$ cat src/rtl/filter_ui_pkg.sv
// Shared types and helpers for the filter-mode push-key interface.
// Mode width, per-key repeat states and the load clamp.
package filter_ui_pkg;

  localparam int MODE_W = 4;

  typedef enum logic [1:0] {
    IDLE,
    DELAY,
    REPEAT
  } key_fsm_t;

  // Clamp a requested mode index into 0..n-1.
  function automatic logic [MODE_W-1:0] clamp_mode(
    input logic [MODE_W-1:0] v,
    input int unsigned       n
  );
    if (32'(v) > n - 1) return MODE_W'(n - 1);
    return v;
  endfunction

endpackage

$ cat src/rtl/key_debounce_repeat.sv
// One push-key: 2-flop sync, debounce, then press/auto-repeat step pulses.
// o_step is combinational and consumed by the mode register.
module key_debounce_repeat
  import filter_ui_pkg::*;
#(
  parameter int DEBOUNCE_CYCLES = 1000000,
  parameter int REPEAT_DELAY    = 25000000,
  parameter int REPEAT_PERIOD   = 10000000
) (
  input  logic i_clk,
  input  logic i_rst,
  input  logic i_key_n,
  output logic o_step
);

  localparam int DW   = $clog2(DEBOUNCE_CYCLES + 1);
  localparam int RMAX = (REPEAT_DELAY > REPEAT_PERIOD) ?
                        REPEAT_DELAY : REPEAT_PERIOD;
  localparam int RW   = $clog2(RMAX + 1);

  logic [1:0]    sync_q;
  logic          rel_q, rel_d;
  logic          prev_q;
  logic [DW-1:0] dcnt_q, dcnt_d;
  key_fsm_t      st_q, st_d;
  logic [RW-1:0] rcnt_q, rcnt_d;
  logic          press;

  always_ff @(posedge i_clk) begin
    if (i_rst) begin
      sync_q <= 2'b11;
      rel_q  <= 1'b1;
      prev_q <= 1'b1;
      dcnt_q <= '0;
      st_q   <= IDLE;
      rcnt_q <= '0;
    end else begin
      sync_q <= {sync_q[0], i_key_n};
      rel_q  <= rel_d;
      prev_q <= rel_q;
      dcnt_q <= dcnt_d;
      st_q   <= st_d;
      rcnt_q <= rcnt_d;
    end
  end

  always_comb begin
    rel_d  = rel_q;
    dcnt_d = '0;
    if (sync_q[1] != rel_q) begin
      if (dcnt_q == DW'(DEBOUNCE_CYCLES - 1)) begin
        rel_d = ~rel_q;
      end else begin
        dcnt_d = dcnt_q + 1'b1;
      end
    end
  end

  assign press = prev_q & ~rel_q;

  always_comb begin
    st_d   = st_q;
    rcnt_d = rcnt_q;
    o_step = 1'b0;
    if (rel_q) begin
      st_d   = IDLE;
      rcnt_d = '0;
    end else begin
      unique case (st_q)
        IDLE: begin
          if (press) begin
            o_step = 1'b1;
            st_d   = DELAY;
            rcnt_d = '0;
          end
        end
        DELAY: begin
          if (rcnt_q == RW'(REPEAT_DELAY - 1)) begin
            o_step = 1'b1;
            st_d   = REPEAT;
            rcnt_d = '0;
          end else begin
            rcnt_d = rcnt_q + 1'b1;
          end
        end
        REPEAT: begin
          if (rcnt_q == RW'(REPEAT_PERIOD - 1)) begin
            o_step = 1'b1;
            rcnt_d = '0;
          end else begin
            rcnt_d = rcnt_q + 1'b1;
          end
        end
        default: st_d = IDLE;
      endcase
    end
  end

endmodule

$ cat src/rtl/filter_mode_counter.sv
// Mode index register driven by up/down push-keys and a direct load.
// Load wins over steps; simultaneous up and down steps cancel.
module filter_mode_counter
  import filter_ui_pkg::*;
#(
  parameter int DEBOUNCE_CYCLES = 1000000,
  parameter int REPEAT_DELAY    = 25000000,
  parameter int REPEAT_PERIOD   = 10000000,
  parameter int NUM_MODES       = 16
) (
  input  logic              i_clk,
  input  logic              i_rst,
  input  logic              i_key_up_n,
  input  logic              i_key_down_n,
  input  logic              i_load,
  input  logic [MODE_W-1:0] i_load_value,
  output logic [MODE_W-1:0] o_hex,
  output logic              o_changed
);

  localparam logic [MODE_W-1:0] MAXM = MODE_W'(NUM_MODES - 1);

  logic              up_step, dn_step;
  logic [MODE_W-1:0] hex_q, hex_d, load_v;
  logic              chg_q, chg_d;

  key_debounce_repeat #(
    .DEBOUNCE_CYCLES(DEBOUNCE_CYCLES),
    .REPEAT_DELAY   (REPEAT_DELAY),
    .REPEAT_PERIOD  (REPEAT_PERIOD)
  ) u_up (
    .i_clk  (i_clk),
    .i_rst  (i_rst),
    .i_key_n(i_key_up_n),
    .o_step (up_step)
  );

  key_debounce_repeat #(
    .DEBOUNCE_CYCLES(DEBOUNCE_CYCLES),
    .REPEAT_DELAY   (REPEAT_DELAY),
    .REPEAT_PERIOD  (REPEAT_PERIOD)
  ) u_dn (
    .i_clk  (i_clk),
    .i_rst  (i_rst),
    .i_key_n(i_key_down_n),
    .o_step (dn_step)
  );

  assign load_v = clamp_mode(i_load_value, NUM_MODES);

  always_comb begin
    hex_d = hex_q;
    chg_d = 1'b0;
    if (i_load) begin
      hex_d = load_v;
      chg_d = (load_v != hex_q);
    end else if (up_step && dn_step) begin
      hex_d = hex_q;
    end else if (up_step) begin
      hex_d = (hex_q == MAXM) ? '0 : hex_q + 1'b1;
      chg_d = 1'b1;
    end else if (dn_step) begin
      hex_d = (hex_q == '0) ? MAXM : hex_q - 1'b1;
      chg_d = 1'b1;
    end
  end

  always_ff @(posedge i_clk) begin
    if (i_rst) begin
      hex_q <= '0;
      chg_q <= 1'b0;
    end else begin
      hex_q <= hex_d;
      chg_q <= chg_d;
    end
  end

  assign o_hex     = hex_q;
  assign o_changed = chg_q;

endmodule

$ cat config.mk
export PLATFORM = asap7
export DESIGN_NAME = filter_mode_counter
export DESIGN_NICKNAME = d
export VERILOG_FILES = /design/src/rtl/filter_ui_pkg.sv /design/src/rtl/key_debounce_repeat.sv /design/src/rtl/filter_mode_counter.sv
export SDC_FILE = /design/constraint.sdc
export NUM_CORES = 1
export LEC_CHECK = 0
export ABC_CLOCK_PERIOD_IN_PS = 755
export BUFFER_PORTS_ARGS = -buffer_cell BUFx4_ASAP7_75t_R
export CAP_MARGIN = 20
export CORE_ASPECT_RATIO = 1.25
export CORE_MARGIN = 2
export CORE_UTILIZATION = 55
export CORNER = WC
export CTS_CLUSTER_DIAMETER = 20
export DETAILED_ROUTE_END_ITERATION = 7
export GPL_TIMING_DRIVEN = 0
export HOLD_SLACK_MARGIN = 2.0
export PLACE_DENSITY = 0.72
export SLEW_MARGIN = 0
export SYNTH_ARGS = -nofsm -noshare
export SYNTH_HDL_FRONTEND = slang
export SYNTH_SLANG_ARGS = --single-unit
export TNS_END_PERCENT = 5
$ cat constraint.sdc
# times in ps, capacitances in fF
create_clock -name i_clk -period 755 [get_ports i_clk]
set_clock_uncertainty 10 [all_clocks]
set_input_delay 188.75 -clock i_clk [delete_from_list [all_inputs] [get_ports i_clk]]
set_output_delay 188.75 -clock i_clk [all_outputs]
set_load 10 [all_outputs]
==> results, run 1 <==
- TritonCTS built the clock tree.
- The accumulated negative setup slack is 0 ps.
- The number of buffers created by CTS is 9.
- The width of the die is 14.4 um.
- The routed design uses 535 um of M3 wire.
- The uppermost metal layer occupied by signal nets is M5.
- The total global routing overflow is 0.
- For this block, the routed nets add up to 1.08 mm of wire.
- The flow ran to the end, and the final reports show no timing, DRC or antenna violations.
- The total nets after synthesis is 554.
- The via count is 4509.
- The first detailed-routing pass took 4 iterations.
- The category of the worst setup path capture point is a flip-flop.
- The count of buffer and inverter cells on the critical path is 0.
- For this design the top-level I/O count stands at 14.
- The level count of the clock H-tree is 3.
- STA classifies the critical path startpoint as a flip-flop.
- The slowest stage of the critical path belongs to the cell DFFHQNx1_ASAP7_75t_R.
- Port buffering added 11 buffers.
- Counting the fill cells in the layout gives 690.
- The worst pin sits at a relative slew slack of 60.8%.
- At the worst endpoint, the required time is 824 ps.
- The post-synthesis area per instance is 0.136 um^2.
- For this design the static power due to leakage is 1020 nW.
- Wire segments on M4 add up to 53 um in the final route.
- The kind of path behind the tightest hold check is reg -> reg.
- The via count of the first global-routing pass was 4270.
- For this run, the top clock speed supported by timing is 1470 MHz.
- The via density per instance is 6.77.
- The library cell used most frequently in the layout, excluding fill and tap cells, is DFFHQNx1_ASAP7_75t_R.
- Dividing the final minimum period by the clock period gives 89.8%.
- For this run, design rule violations remaining after detail routing come to 0.
- After detailed routing, the wire length on M2 is 465 um.
- The synthesized design devotes to its leading area cell type 42.2% of total area.
- The critical path goes through OR5x2 -> OR5x2 -> OR4x2 -> OR2x6 -> OR4x1 -> OR2x2 -> XOR2x2 -> AND2x4.
- The proportion of register bits with asynchronous set or reset after synthesis is 0%.
- The post-CTS setup repair buffer count is 0.
- The utilization after layout is 60.8%.
- The critical-path maximum fanout is 5.
- Across the whole layout, storage elements account for 31.2 um^2.
- The transition time at the pin with the least slew margin is 126 ps.
- Counting I/O delays and the setup requirement, the final critical path takes 678 ps.
- The die outline height is 17.0 um.
- Summing all multi-input logic gate instances after layout gives 39.6 um^2.
- Synthesis produced a netlist whose cell count is 545.
- The number of endpoints with negative hold slack in the final report is 0.
- Power spread over the standard cell area amounts to 2720 nW/um^2.
- The largest net degree at the start of global routing is 16.
- CTS placed an instance of BUFx4_ASAP7_75t_R at the clock tree root.
- The post-route worst hold slack is 55.2 ps.
- The area of the core is 131 um^2.
- The flip-flop and latch count after synthesis is 107.
- The startpoint-to-endpoint class of the critical path is reg -> reg.
- The share of cells above drive strength 1 is 32.0%.
- Setup violations remaining at the end of the flow were counted as 0.
- The critical path's largest stage delay is 109 ps.
- In the final design database the tool counted 576 nets.
- The first global-routing pass estimated 1.85 mm of wire.
- In the layout the commonest cells are DFFHQNx1_ASAP7_75t_R (107), AND3x1_ASAP7_75t_R (57), NAND2x1_ASAP7_75t_R (47).
- The most instantiated flip-flop cell in the synthesis netlist is DFFHQNx1_ASAP7_75t_R.
- The remaining antenna violation count after routing is 0.
- The total routing resource utilization after global routing is 5.58%.
- The source-to-sink clock delay at the later pin of the worst-skew pair is 97 ps.
- The clock transition at the register clock pins on the worst setup and hold paths after CTS is 41 ps.
- By area the synthesized netlist is led by DFFHQNx1_ASAP7_75t_R (42%), AND3x1_ASAP7_75t_R (6.7%), XOR2x2_ASAP7_75t_R (6.7%).
- The area growth from synthesis to layout is 7.63%.
- The tree built by TritonCTS fans out to 107 sinks.
- Among the stages of the critical path, the cell type that occurs most often is OR5x2_ASAP7_75t_R.
- The area of the die is 244 um^2.
- For this run, the register share of the synthesized area comes to 42.2%.
- Across the VDD grid, the largest voltage drop is 1310 uV.
- Of all cell types, the one taking the most synthesized area is DFFHQNx1_ASAP7_75t_R.
- Setup repair after global routing left no endpoint under its margin.
- The unique cell type count in the Yosys netlist is 33.
- The category of cells accounting for the largest share of critical-path delay is simple AND/OR/NAND/NOR gates.
- Once detailed placement completed, the half-perimeter wirelength came to 787 um.
- The number of diodes added for antenna fixing is 0.
- After floorplanning, the core was divided into 47 placement rows.
- After clock tree synthesis, the flow added hold-fix buffers numbering 0.
- The final count of pins violating max slew is 0.
- The clock passes through at most 2 buffers.
- Once the floorplan was initialized, standard cells occupied 56.5% of the core.
- After detailed routing, the average wire length per cell comes to 1.63 um.
- The cell area after technology mapping is 73.9 um^2.
- For this run, the number of Yosys warnings is 1.
- The max-cap check violation count is 0.
- Routability-driven placement finished with a final weighted congestion of 0.532.
- The data arrival time of the critical path is 747 ps.
- The initial detailed-routing violation count is 75.
- The number of gates resized after CTS is 0.
-- state kept, by name (all words and copies together) (netlist names), 2 cells and up --
name,cells
u_dn.dcnt_q,20
u_dn.rcnt_q,25
u_up.st_q,2
o_hex,4
u_up.dcnt_q,20
u_up.sync_q,2
u_up.rcnt_q,25
u_dn.st_q,2
u_dn.sync_q,2
-- cells by family after synthesis --
kind of cell / count (synthesis) / share of synthesized area, %
and+or+nand+nor: 291 / 36.7
AOI/OAI and AO/OA: 47 / 7.56
xor gates and xnor gates: 43 / 9.33
buffers and inverters: 57 / 4.20
DFF: 107 / 42.2
-- final timing paths --
| check | slack, ps | endpoint | cells after the start | from |
|---|---|---|---|---|
| worst min-delay path | 55 | u_dn.sync_q[1] | 1 | u_dn.sync_q[0] |
| worst max register to register | 77 | u_up.dcnt_q[19] | 8 | u_up.dcnt_q[0] |
| worst min register to register | 55 | u_dn.sync_q[1] | 1 | u_dn.sync_q[0] |
| worst max-delay path | 77 | u_up.dcnt_q[19] | 8 | u_up.dcnt_q[0] |
-- through the flow --
step	total power, mW	std cells	cell area, um^2	setup slack [ps]
2_1_floorplan	0.147	545	73.9	103
3_3_place_gp	0.150	650	77.8	81.8
3_5_place_dp	0.150	650	77.8	81.6
4_1_cts	0.218	666	79.5	76.0
5_1_grt	0.222	666	79.5	58.5
6_report	0.216	666	79.5	76.8
-- cells in the mapped netlist (14+ instances only) --
| cell type | n |
|---|---|
| NAND2x1_ASAP7_75t_R | 47 |
| AND3x1_ASAP7_75t_R | 57 |
| OAI21x1_ASAP7_75t_R | 20 |
| OR3x1_ASAP7_75t_R | 45 |
| OR2x2_ASAP7_75t_R | 31 |
| BUFx2_ASAP7_75t_R | 16 |
| INVx1_ASAP7_75t_R | 39 |
| XOR2x2_ASAP7_75t_R | 31 |
| OR4x1_ASAP7_75t_R | 19 |
| OR5x1_ASAP7_75t_R | 14 |
| DFFHQNx1_ASAP7_75t_R | 107 |
| AND2x2_ASAP7_75t_R | 35 |
-- worst register-to-register path: cells and delay by family (launching register included) --
kind,cells,stage delay [ps]
xor gates and xnor gates,1,52
DFF,1,109
and+or+nand+nor,7,491
-- metal layers --
metal | global-route usage (%) | up-vias
M1 | - | 1919
M2 | 12.1 | 2437
M3 | 11.2 | 134
M4 | 1.59 | 19
M5 | 2.29 | 0
M6 | 0 | 0
M7 | 0 | -
-- power breakdown --
part,switching (mW),internal [mW]
Sequential,0.000488,0.132
Combinational,0.00567,0.00520
Clock,0.0399,0.0322
Total,0.0461,0.169
-- cell type report --
type / count / area share (%)
Timing Repair Buffer: 11 / 1.41
Sequential cell: 107 / 39.2
Tap cell: 94 / 3.45
Buffer: 18 / 1.76
Clock buffer: 16 / 2.24
Inverter: 39 / 2.14
Multi-Input combinational cell: 381 / 49.8
No activity file was read; power rests on OpenSTA's default activity.
==> inputs of run 2 (changes only) <==
- BUFFER_PORTS_ARGS: -buffer_cell BUFx4_ASAP7_75t_R -> -buffer_cell BUFx2_ASAP7_75t_R
- CORE_ASPECT_RATIO: 1.25 -> not set
- HOLD_SLACK_MARGIN: 2.0 -> 15.0
==> results, run 2 (synthesized netlist as in run 1, its figures left out) <==
- The initial standard-cell utilization of the core is 56.7% (+0.20 points).
- The clock tree from TritonCTS is done.
- The total routing resource utilization after global routing is 5.69% (+0.11 points).
- The count of buffer and inverter cells on the critical path came to 2 (+2).
- The number of diodes added for antenna fixing is 0 (unchanged).
- The critical-path maximum fanout is 9 (+4).
- The largest net degree at the start of global routing came to 17 (+1).
- The run finished with clean final reports.
- The global-route wire length before repair is 1.91 mm (+3.1%).
- The number of design rule violations left after detail routing is 0 (unchanged).
- The leakage power figure is 1010 nW (-0.76%).
- The worst setup path is launched from a flip-flop.
- The last weighted congestion value of the routability-driven placer is 0.547 (+2.7%).
- The signal on the critical path passes through OA211x2 -> OR5x1 -> OR3x1 -> BUFx2 -> OR3x1 -> BUFx2 -> OR5x1 -> XOR2x2 -> AND2x2.
- The required time at the worst-slack endpoint is 824 ps (about the same).
- The final count of pins violating max slew is 0 (unchanged).
- The max-cap check violation count is 0 (unchanged).
- The setup slack on the worst flop-to-flop path came to 73 ps (-4 ps).
- The number of hold-repair buffers added at the cts stage is 0 (unchanged).
- The category of cells accounting for the largest share of critical-path delay is simple AND/OR/NAND/NOR gates.
- The largest registers in the layout are u_dn.rcnt_q x25, u_up.rcnt_q x25.
- The worst-case headroom to the max-slew limit is 62.2% (+1.5 points).
- The initial detailed-routing violation count was 133 (+77%).
- The tree is rooted in a BUFx4_ASAP7_75t_R.
- The remaining antenna violation count after routing was 0 (unchanged).
- The total routed wirelength is 1.10 mm (+1.8%).
- The placement-stage cell area is 77.2 um^2 (-0.79%).
- The final standard cell area without fillers is 79.0 um^2 (-0.68%).
- The minimum clock period is 682 ps (+3.66 ps).
- The library cells used most frequently in the layout, excluding fill and tap cells, are DFFHQNx1_ASAP7_75t_R (107), AND3x1_ASAP7_75t_R (57), NAND2x1_ASAP7_75t_R (47).
- The width of the die is 15.6 um (+8.5%).
- The share of cells above drive strength 1 is 31.9% (-0.12 points).
- The die outline height was 15.6 um (-8.1%).
- The sink count of the clock tree is 107 (unchanged).
- The detail-routed net length per standard cell is 1.68 um (+3.5%).
- The period utilization is 90.3% (+0.48 points).
- The setup-violating endpoint count in the final report is 0 (unchanged).
- The M2 routed wirelength after detailed routing is 475 um (+2.2%).
- The via density per instance is 6.97 (+2.9%).
- The number of buffers created by CTS came to 9 (unchanged).
- The total M3 wirelength after detailed routing is 543 um (+1.5%).
- The count of buffers inserted at the top-level ports is 11 (unchanged).
- The worst ir drop on vdd is 1140 uV (-13%).
- The category of the worst setup path capture point is a flip-flop.
- The via count was 4563 (+1.2%).
- The post-CTS setup repair buffer count is 0 (unchanged).
- The M4 wire length is 67 um (+26%).
- The number of gates resized after CTS is 0 (unchanged).
- The maximum clock frequency is 1470 MHz (-0.54%).
- The power density over the cells is 2760 nW/um^2 (+1.6%).
- The number of nets at the end of the flow is 576 (unchanged).
- The clock transition at the register clock pins on the worst setup and hold paths after CTS is 44 ps (+3 ps).
- The slowest stage cell on the critical path is DFFHQNx1_ASAP7_75t_R.
- The most common cell after layout, fill and taps aside is DFFHQNx1_ASAP7_75t_R.
- The number of I/O pins is 14 (unchanged).
- The startpoint-to-endpoint class of the critical path is reg -> reg.
- Setup repair after global routing left no endpoint under its margin.
- The level count of the clock H-tree is 3 (unchanged).
- The total global routing overflow came to 0 (unchanged).
- The via count of the first global-routing pass is 4369 (+2.3%).
- The number of endpoints with negative hold slack in the final report is 0 (unchanged).
- The kind of path behind the tightest hold check is reg -> reg.
- The transition time at the pin with the least slew margin is 121 ps (-4.68 ps).
- From synthesis to final layout, the design area changed by 6.90%.
- The half-perimeter wire length after placement is 804 um (+2.2%).
- The maximum count of clock buffers along a single path is 2 (unchanged).
- The source-to-sink clock delay at the later pin of the worst-skew pair is 99 ps (+2 ps).
- The data arrival time of the critical path came to 750 ps (+4 ps).
- The area of the core is 130 um^2 (-0.35%).
- The critical path's largest stage delay is 117 ps (+8 ps).
- The floorplan row count came to 42 (-11%).
- The accumulated negative setup slack was 0 ps (unchanged).
- The first-pass detailed-route iteration total is 4 (unchanged).
- The area of the die is 243 um^2 (-0.23%).
-- run 2: cell types whose count changed in the layout (fill, tap and decap cells not counted), sizes merged --
cell,delta
INV,+2
BUF,-3
-- run 2: final cells by class --
class	count	area [um^2]
Clock buffer	13	1.66
Clock inverter	2	0.190
Timing Repair Buffer	11	0.802
Sequential cell	107	31.2
Fill cell	659	51.4
Tap cell	84	2.45
Buffer	18	1.40
Multi-Input combinational cell	381	39.6
Inverter	39	1.71
-- run 2: path summary, 6_finish.rpt --
| check | cells after the start | startpoint | end |
|---|---|---|---|
| setup / recovery | 9 | u_dn.st_q[0] | u_dn.rcnt_q[22] |
| hold / removal | 1 | u_dn.sync_q[0] | u_dn.sync_q[1] |
| setup reg to reg | 9 | u_dn.st_q[0] | u_dn.rcnt_q[22] |
| hold reg to reg | 1 | u_dn.sync_q[0] | u_dn.sync_q[1] |
-- run 2: through the flow --
step	setup WS, ps	hold slack, ps	cells	total power [mW]	utilization [%]
after detailed placement	82.4	59.5	640	0.149	59.2
after global routing	53.4	57.7	655	0.224	60.6
final	73.2	55.0	655	0.218	60.6
after floorplan	103	57.4	545	0.147	-
after global placement	85.7	60.0	640	0.149	59.2
after CTS	74.8	55.8	655	0.220	60.6
-- run 2: power by group --
group,internal (mW),switching [mW],total (mW)
sequential,0.132,0.000473,0.132
clock,0.0333,0.0416,0.0748
combinational,0.00467,0.00567,0.0110
total,0.170,0.0477,0.218
-- run 2: routing by layer --
layer | track usage, % | share of wire (%)
M7 | 0 | 0
M6 | 0 | 0
M5 | 1.14 | 1.4
M4 | 2.10 | 6.1
M3 | 11.3 | 49
M2 | 13.1 | 43
==> inputs of run 3 (changes only) <==
- CORE_UTILIZATION: 55 -> 60
- PLACE_DENSITY: 0.72 -> 0.77
==> results, run 3 (synthesized netlist as in run 1, its figures left out) <==
- The flow ran to the end, and the final reports show no timing, DRC or antenna violations.
- The number of endpoints with negative hold slack in the final report was 0 (unchanged).
- The initial detailed-routing violation count is 100 (-25%).
- The number of diodes added for antenna fixing came to 0 (unchanged).
- The M4 track demand over resource is 1.46% (-0.65 points).
- The remaining antenna violation count after routing is 0 (unchanged).
- The total routing resource utilization after global routing is 5.72% (+0.025 points).
- The worst register-to-register path begins at u_dn.st_q[0].
- The end of the worst register-to-register path is u_dn.rcnt_q[22].
- The number of gates resized after CTS is 0 (unchanged).
- The final standard cell area without fillers came to 78.8 um^2 (-0.30%).
- The setup slack after placement came to 81.5 ps (-0.886 ps).
- The number of hold-repair buffers added at the cts stage came to 0 (unchanged).
- In the final layout, the registers with the most flip-flops are u_dn.rcnt_q x25, u_up.rcnt_q x25.
- The die outline height is 15.1 um (-3.2%).
- The setup slack on the worst flop-to-flop path was 78 ps (+5 ps).
- The first-pass detailed-route iteration total is 4 (unchanged).
- The last weighted congestion value of the routability-driven placer is 0.536 (-2.0%).
- The leakage power figure is 1000 nW (-0.41%).
- The maximum count of clock buffers along a single path is 2 (unchanged).
- The global-route track usage on M2 is 13.4% (+0.30 points).
- The most crowded layer after global routing is M2.
- The largest net degree at the start of global routing is 16 (-1).
- The placement-stage cell area is 77.0 um^2 (-0.15%).
- The top cell types in the final layout, fill and taps aside, are DFFHQNx1_ASAP7_75t_R (107), AND3x1_ASAP7_75t_R (57), NAND2x1_ASAP7_75t_R (47).
- The source-to-sink clock delay at the later pin of the worst-skew pair is 96 ps (-3 ps).
- The setup-violating endpoint count in the final report is 0 (unchanged).
- The power density over the cells is 2720 nW/um^2 (-1.7%).
- Setup repair after global routing left no endpoint under its margin.
- The post-CTS setup repair buffer count is 0 (unchanged).
- The count of buffers inserted at the top-level ports is 11 (unchanged).
- The sink count of the clock tree was 107 (unchanged).
- The total global routing overflow is 0 (unchanged).
- The worst setup slack after layout is 77.7 ps (+4.56 ps).
- The accumulated negative setup slack is 0 ps (unchanged).
- The startpoint identified for the worst hold timing path is u_up.sync_q[0].
- The worst reg2reg path depth is 9 (unchanged).
- The critical-path maximum fanout came to 9 (unchanged).
- The final count of pins violating max slew is 0 (unchanged).
- Leaving out fill and tap cells, the most frequent cell in the layout is DFFHQNx1_ASAP7_75t_R.
- The number of design rule violations left after detail routing is 0 (unchanged).
- The max-cap check violation count is 0 (unchanged).
- The via count of the first global-routing pass is 4282 (-2.0%).
- The sum of internal, switching and leakage power was 0.214 mW (-2.0%).
- The floorplan row count is 40 (-4.8%).
- The area growth from synthesis to final layout is 6.59%.
- The number of buffers created by CTS is 9 (unchanged).
- TritonCTS built the clock tree.
- The M3 layer usage reported by global route was 11.1% (-0.20 points).
- The area of the die came to 228 um^2 (-6.2%).
- The half-perimeter wire length after placement is 774 um (-3.7%).
- The initial standard-cell utilization of the core is 62.1% (+5.5 points).
- The worst setup path is launched from a flip-flop.
- The maximum clock frequency is 1480 MHz (+0.67%).
- The global-route wire length before repair is 1.80 mm (-5.8%).
- The depth of the worst hold-timing path is 1 (unchanged).
- The level count of the clock H-tree is 3 (unchanged).
- The width of the die is 15.1 um (-3.2%).
- The number of I/O pins is 14 (unchanged).
- The required time at the worst-slack endpoint is 826 ps (+2 ps).
- The category of the worst setup path capture point is a flip-flop.
- The worst ir drop on vdd came to 2610 uV (+130%).
- The kind of path behind the tightest hold check is reg -> reg.
- The critical path in this run is classified as reg -> reg.
- The total routed wirelength is 1.05 mm (-4.4%).
- The minimum clock period is 677 ps (-4.56 ps).
- The share of cells above drive strength 1 was 32.0% (+0.12 points).
- The master cell of the clock root buffer is BUFx4_ASAP7_75t_R.
- The number of nets at the end of the flow is 576 (unchanged).
- The transition time at the pin with the least slew margin is 121 ps (+0.605 ps).
- The via count is 4572 (+0.20%).
- The area of the core is 119 um^2 (-8.8%).
- The worst-case headroom to the max-slew limit is 62.1% (-0.19 points).
- The data arrival time of the critical path is 748 ps (-2 ps).
- The clock transition at the register clock pins on the worst setup and hold paths after CTS came to 43 ps (about the same).
- The period utilization was 89.7% (-0.60 points).
- The via density per instance is 7.01 (+0.66%).
- For hold timing, the worst endpoint is u_up.sync_q[1].
- The detail-routed net length per standard cell is 1.62 um (-3.9%).
## run 3: power by group
part	total [mW]	internal, mW	switching [mW]
clock network	0.0706	0.0307	0.0399
registers	0.133	0.132	0.000485
logic	0.0109	0.00466	0.00553
total	0.214	0.167	0.0459
## run 3: how the worst max path moves through the flow
stage,slack [ps],start,cells after the start,endpoint
floorplan,103,u_up.dcnt_q[0],8,u_up.dcnt_q[19]
global placement,86,u_dn.st_q[0],9,u_dn.rcnt_q[22]
detailed placement,81,u_dn.st_q[0],9,u_dn.rcnt_q[22]
CTS,81,u_dn.st_q[0],9,u_dn.rcnt_q[22]
global route,61,u_dn.st_q[0],9,u_dn.rcnt_q[22]
finish,78,u_dn.st_q[0],9,u_dn.rcnt_q[22]
## run 3: through the flow
| stage | hold WS, ps | utilization [%] | instances |
|---|---|---|---|
| 2_1_floorplan | 57.4 | - | 545 |
| 3_3_place_gp | 58.3 | 64.8 | 636 |
| 3_5_place_dp | 58.5 | 64.8 | 636 |
| 4_1_cts | 53.9 | 66.2 | 652 |
| 5_1_grt | 56.5 | 66.2 | 652 |
| 6_report | 52.3 | 66.2 | 652 |
## run 3: worst max-delay path, stage by stage, from the launching register on
cell                  delay (ps)
DFFHQNx1_ASAP7_75t_R         117
OA211x2_ASAP7_75t_R           83
OR5x1_ASAP7_75t_R             97
OR3x1_ASAP7_75t_R             52
BUFx2_ASAP7_75t_R             45
OR3x1_ASAP7_75t_R             48
BUFx2_ASAP7_75t_R             47
OR5x1_ASAP7_75t_R             80
XOR2x2_ASAP7_75t_R            53
AND2x2_ASAP7_75t_R            28
## run 3: cell type report
class                   count  area [um^2]
repair buffers             11        0.802
plain buffers              18         1.40
well taps                  80         2.33
clock buffers              16         1.74
multi-input cells         381         39.6
inverters                  39         1.71
flip-flops and latches    107         31.2
fillers                   615         40.2
## run 3: layer usage
| metal | share of wire [%] | wire length [um] |
|---|---|---|
| M2 | 44 | 464 |
| M3 | 48 | 505 |
| M4 | 5.5 | 58 |
| M5 | 2.5 | 26 |
| M6 | 0 | 0 |
| M7 | 0 | 0 |
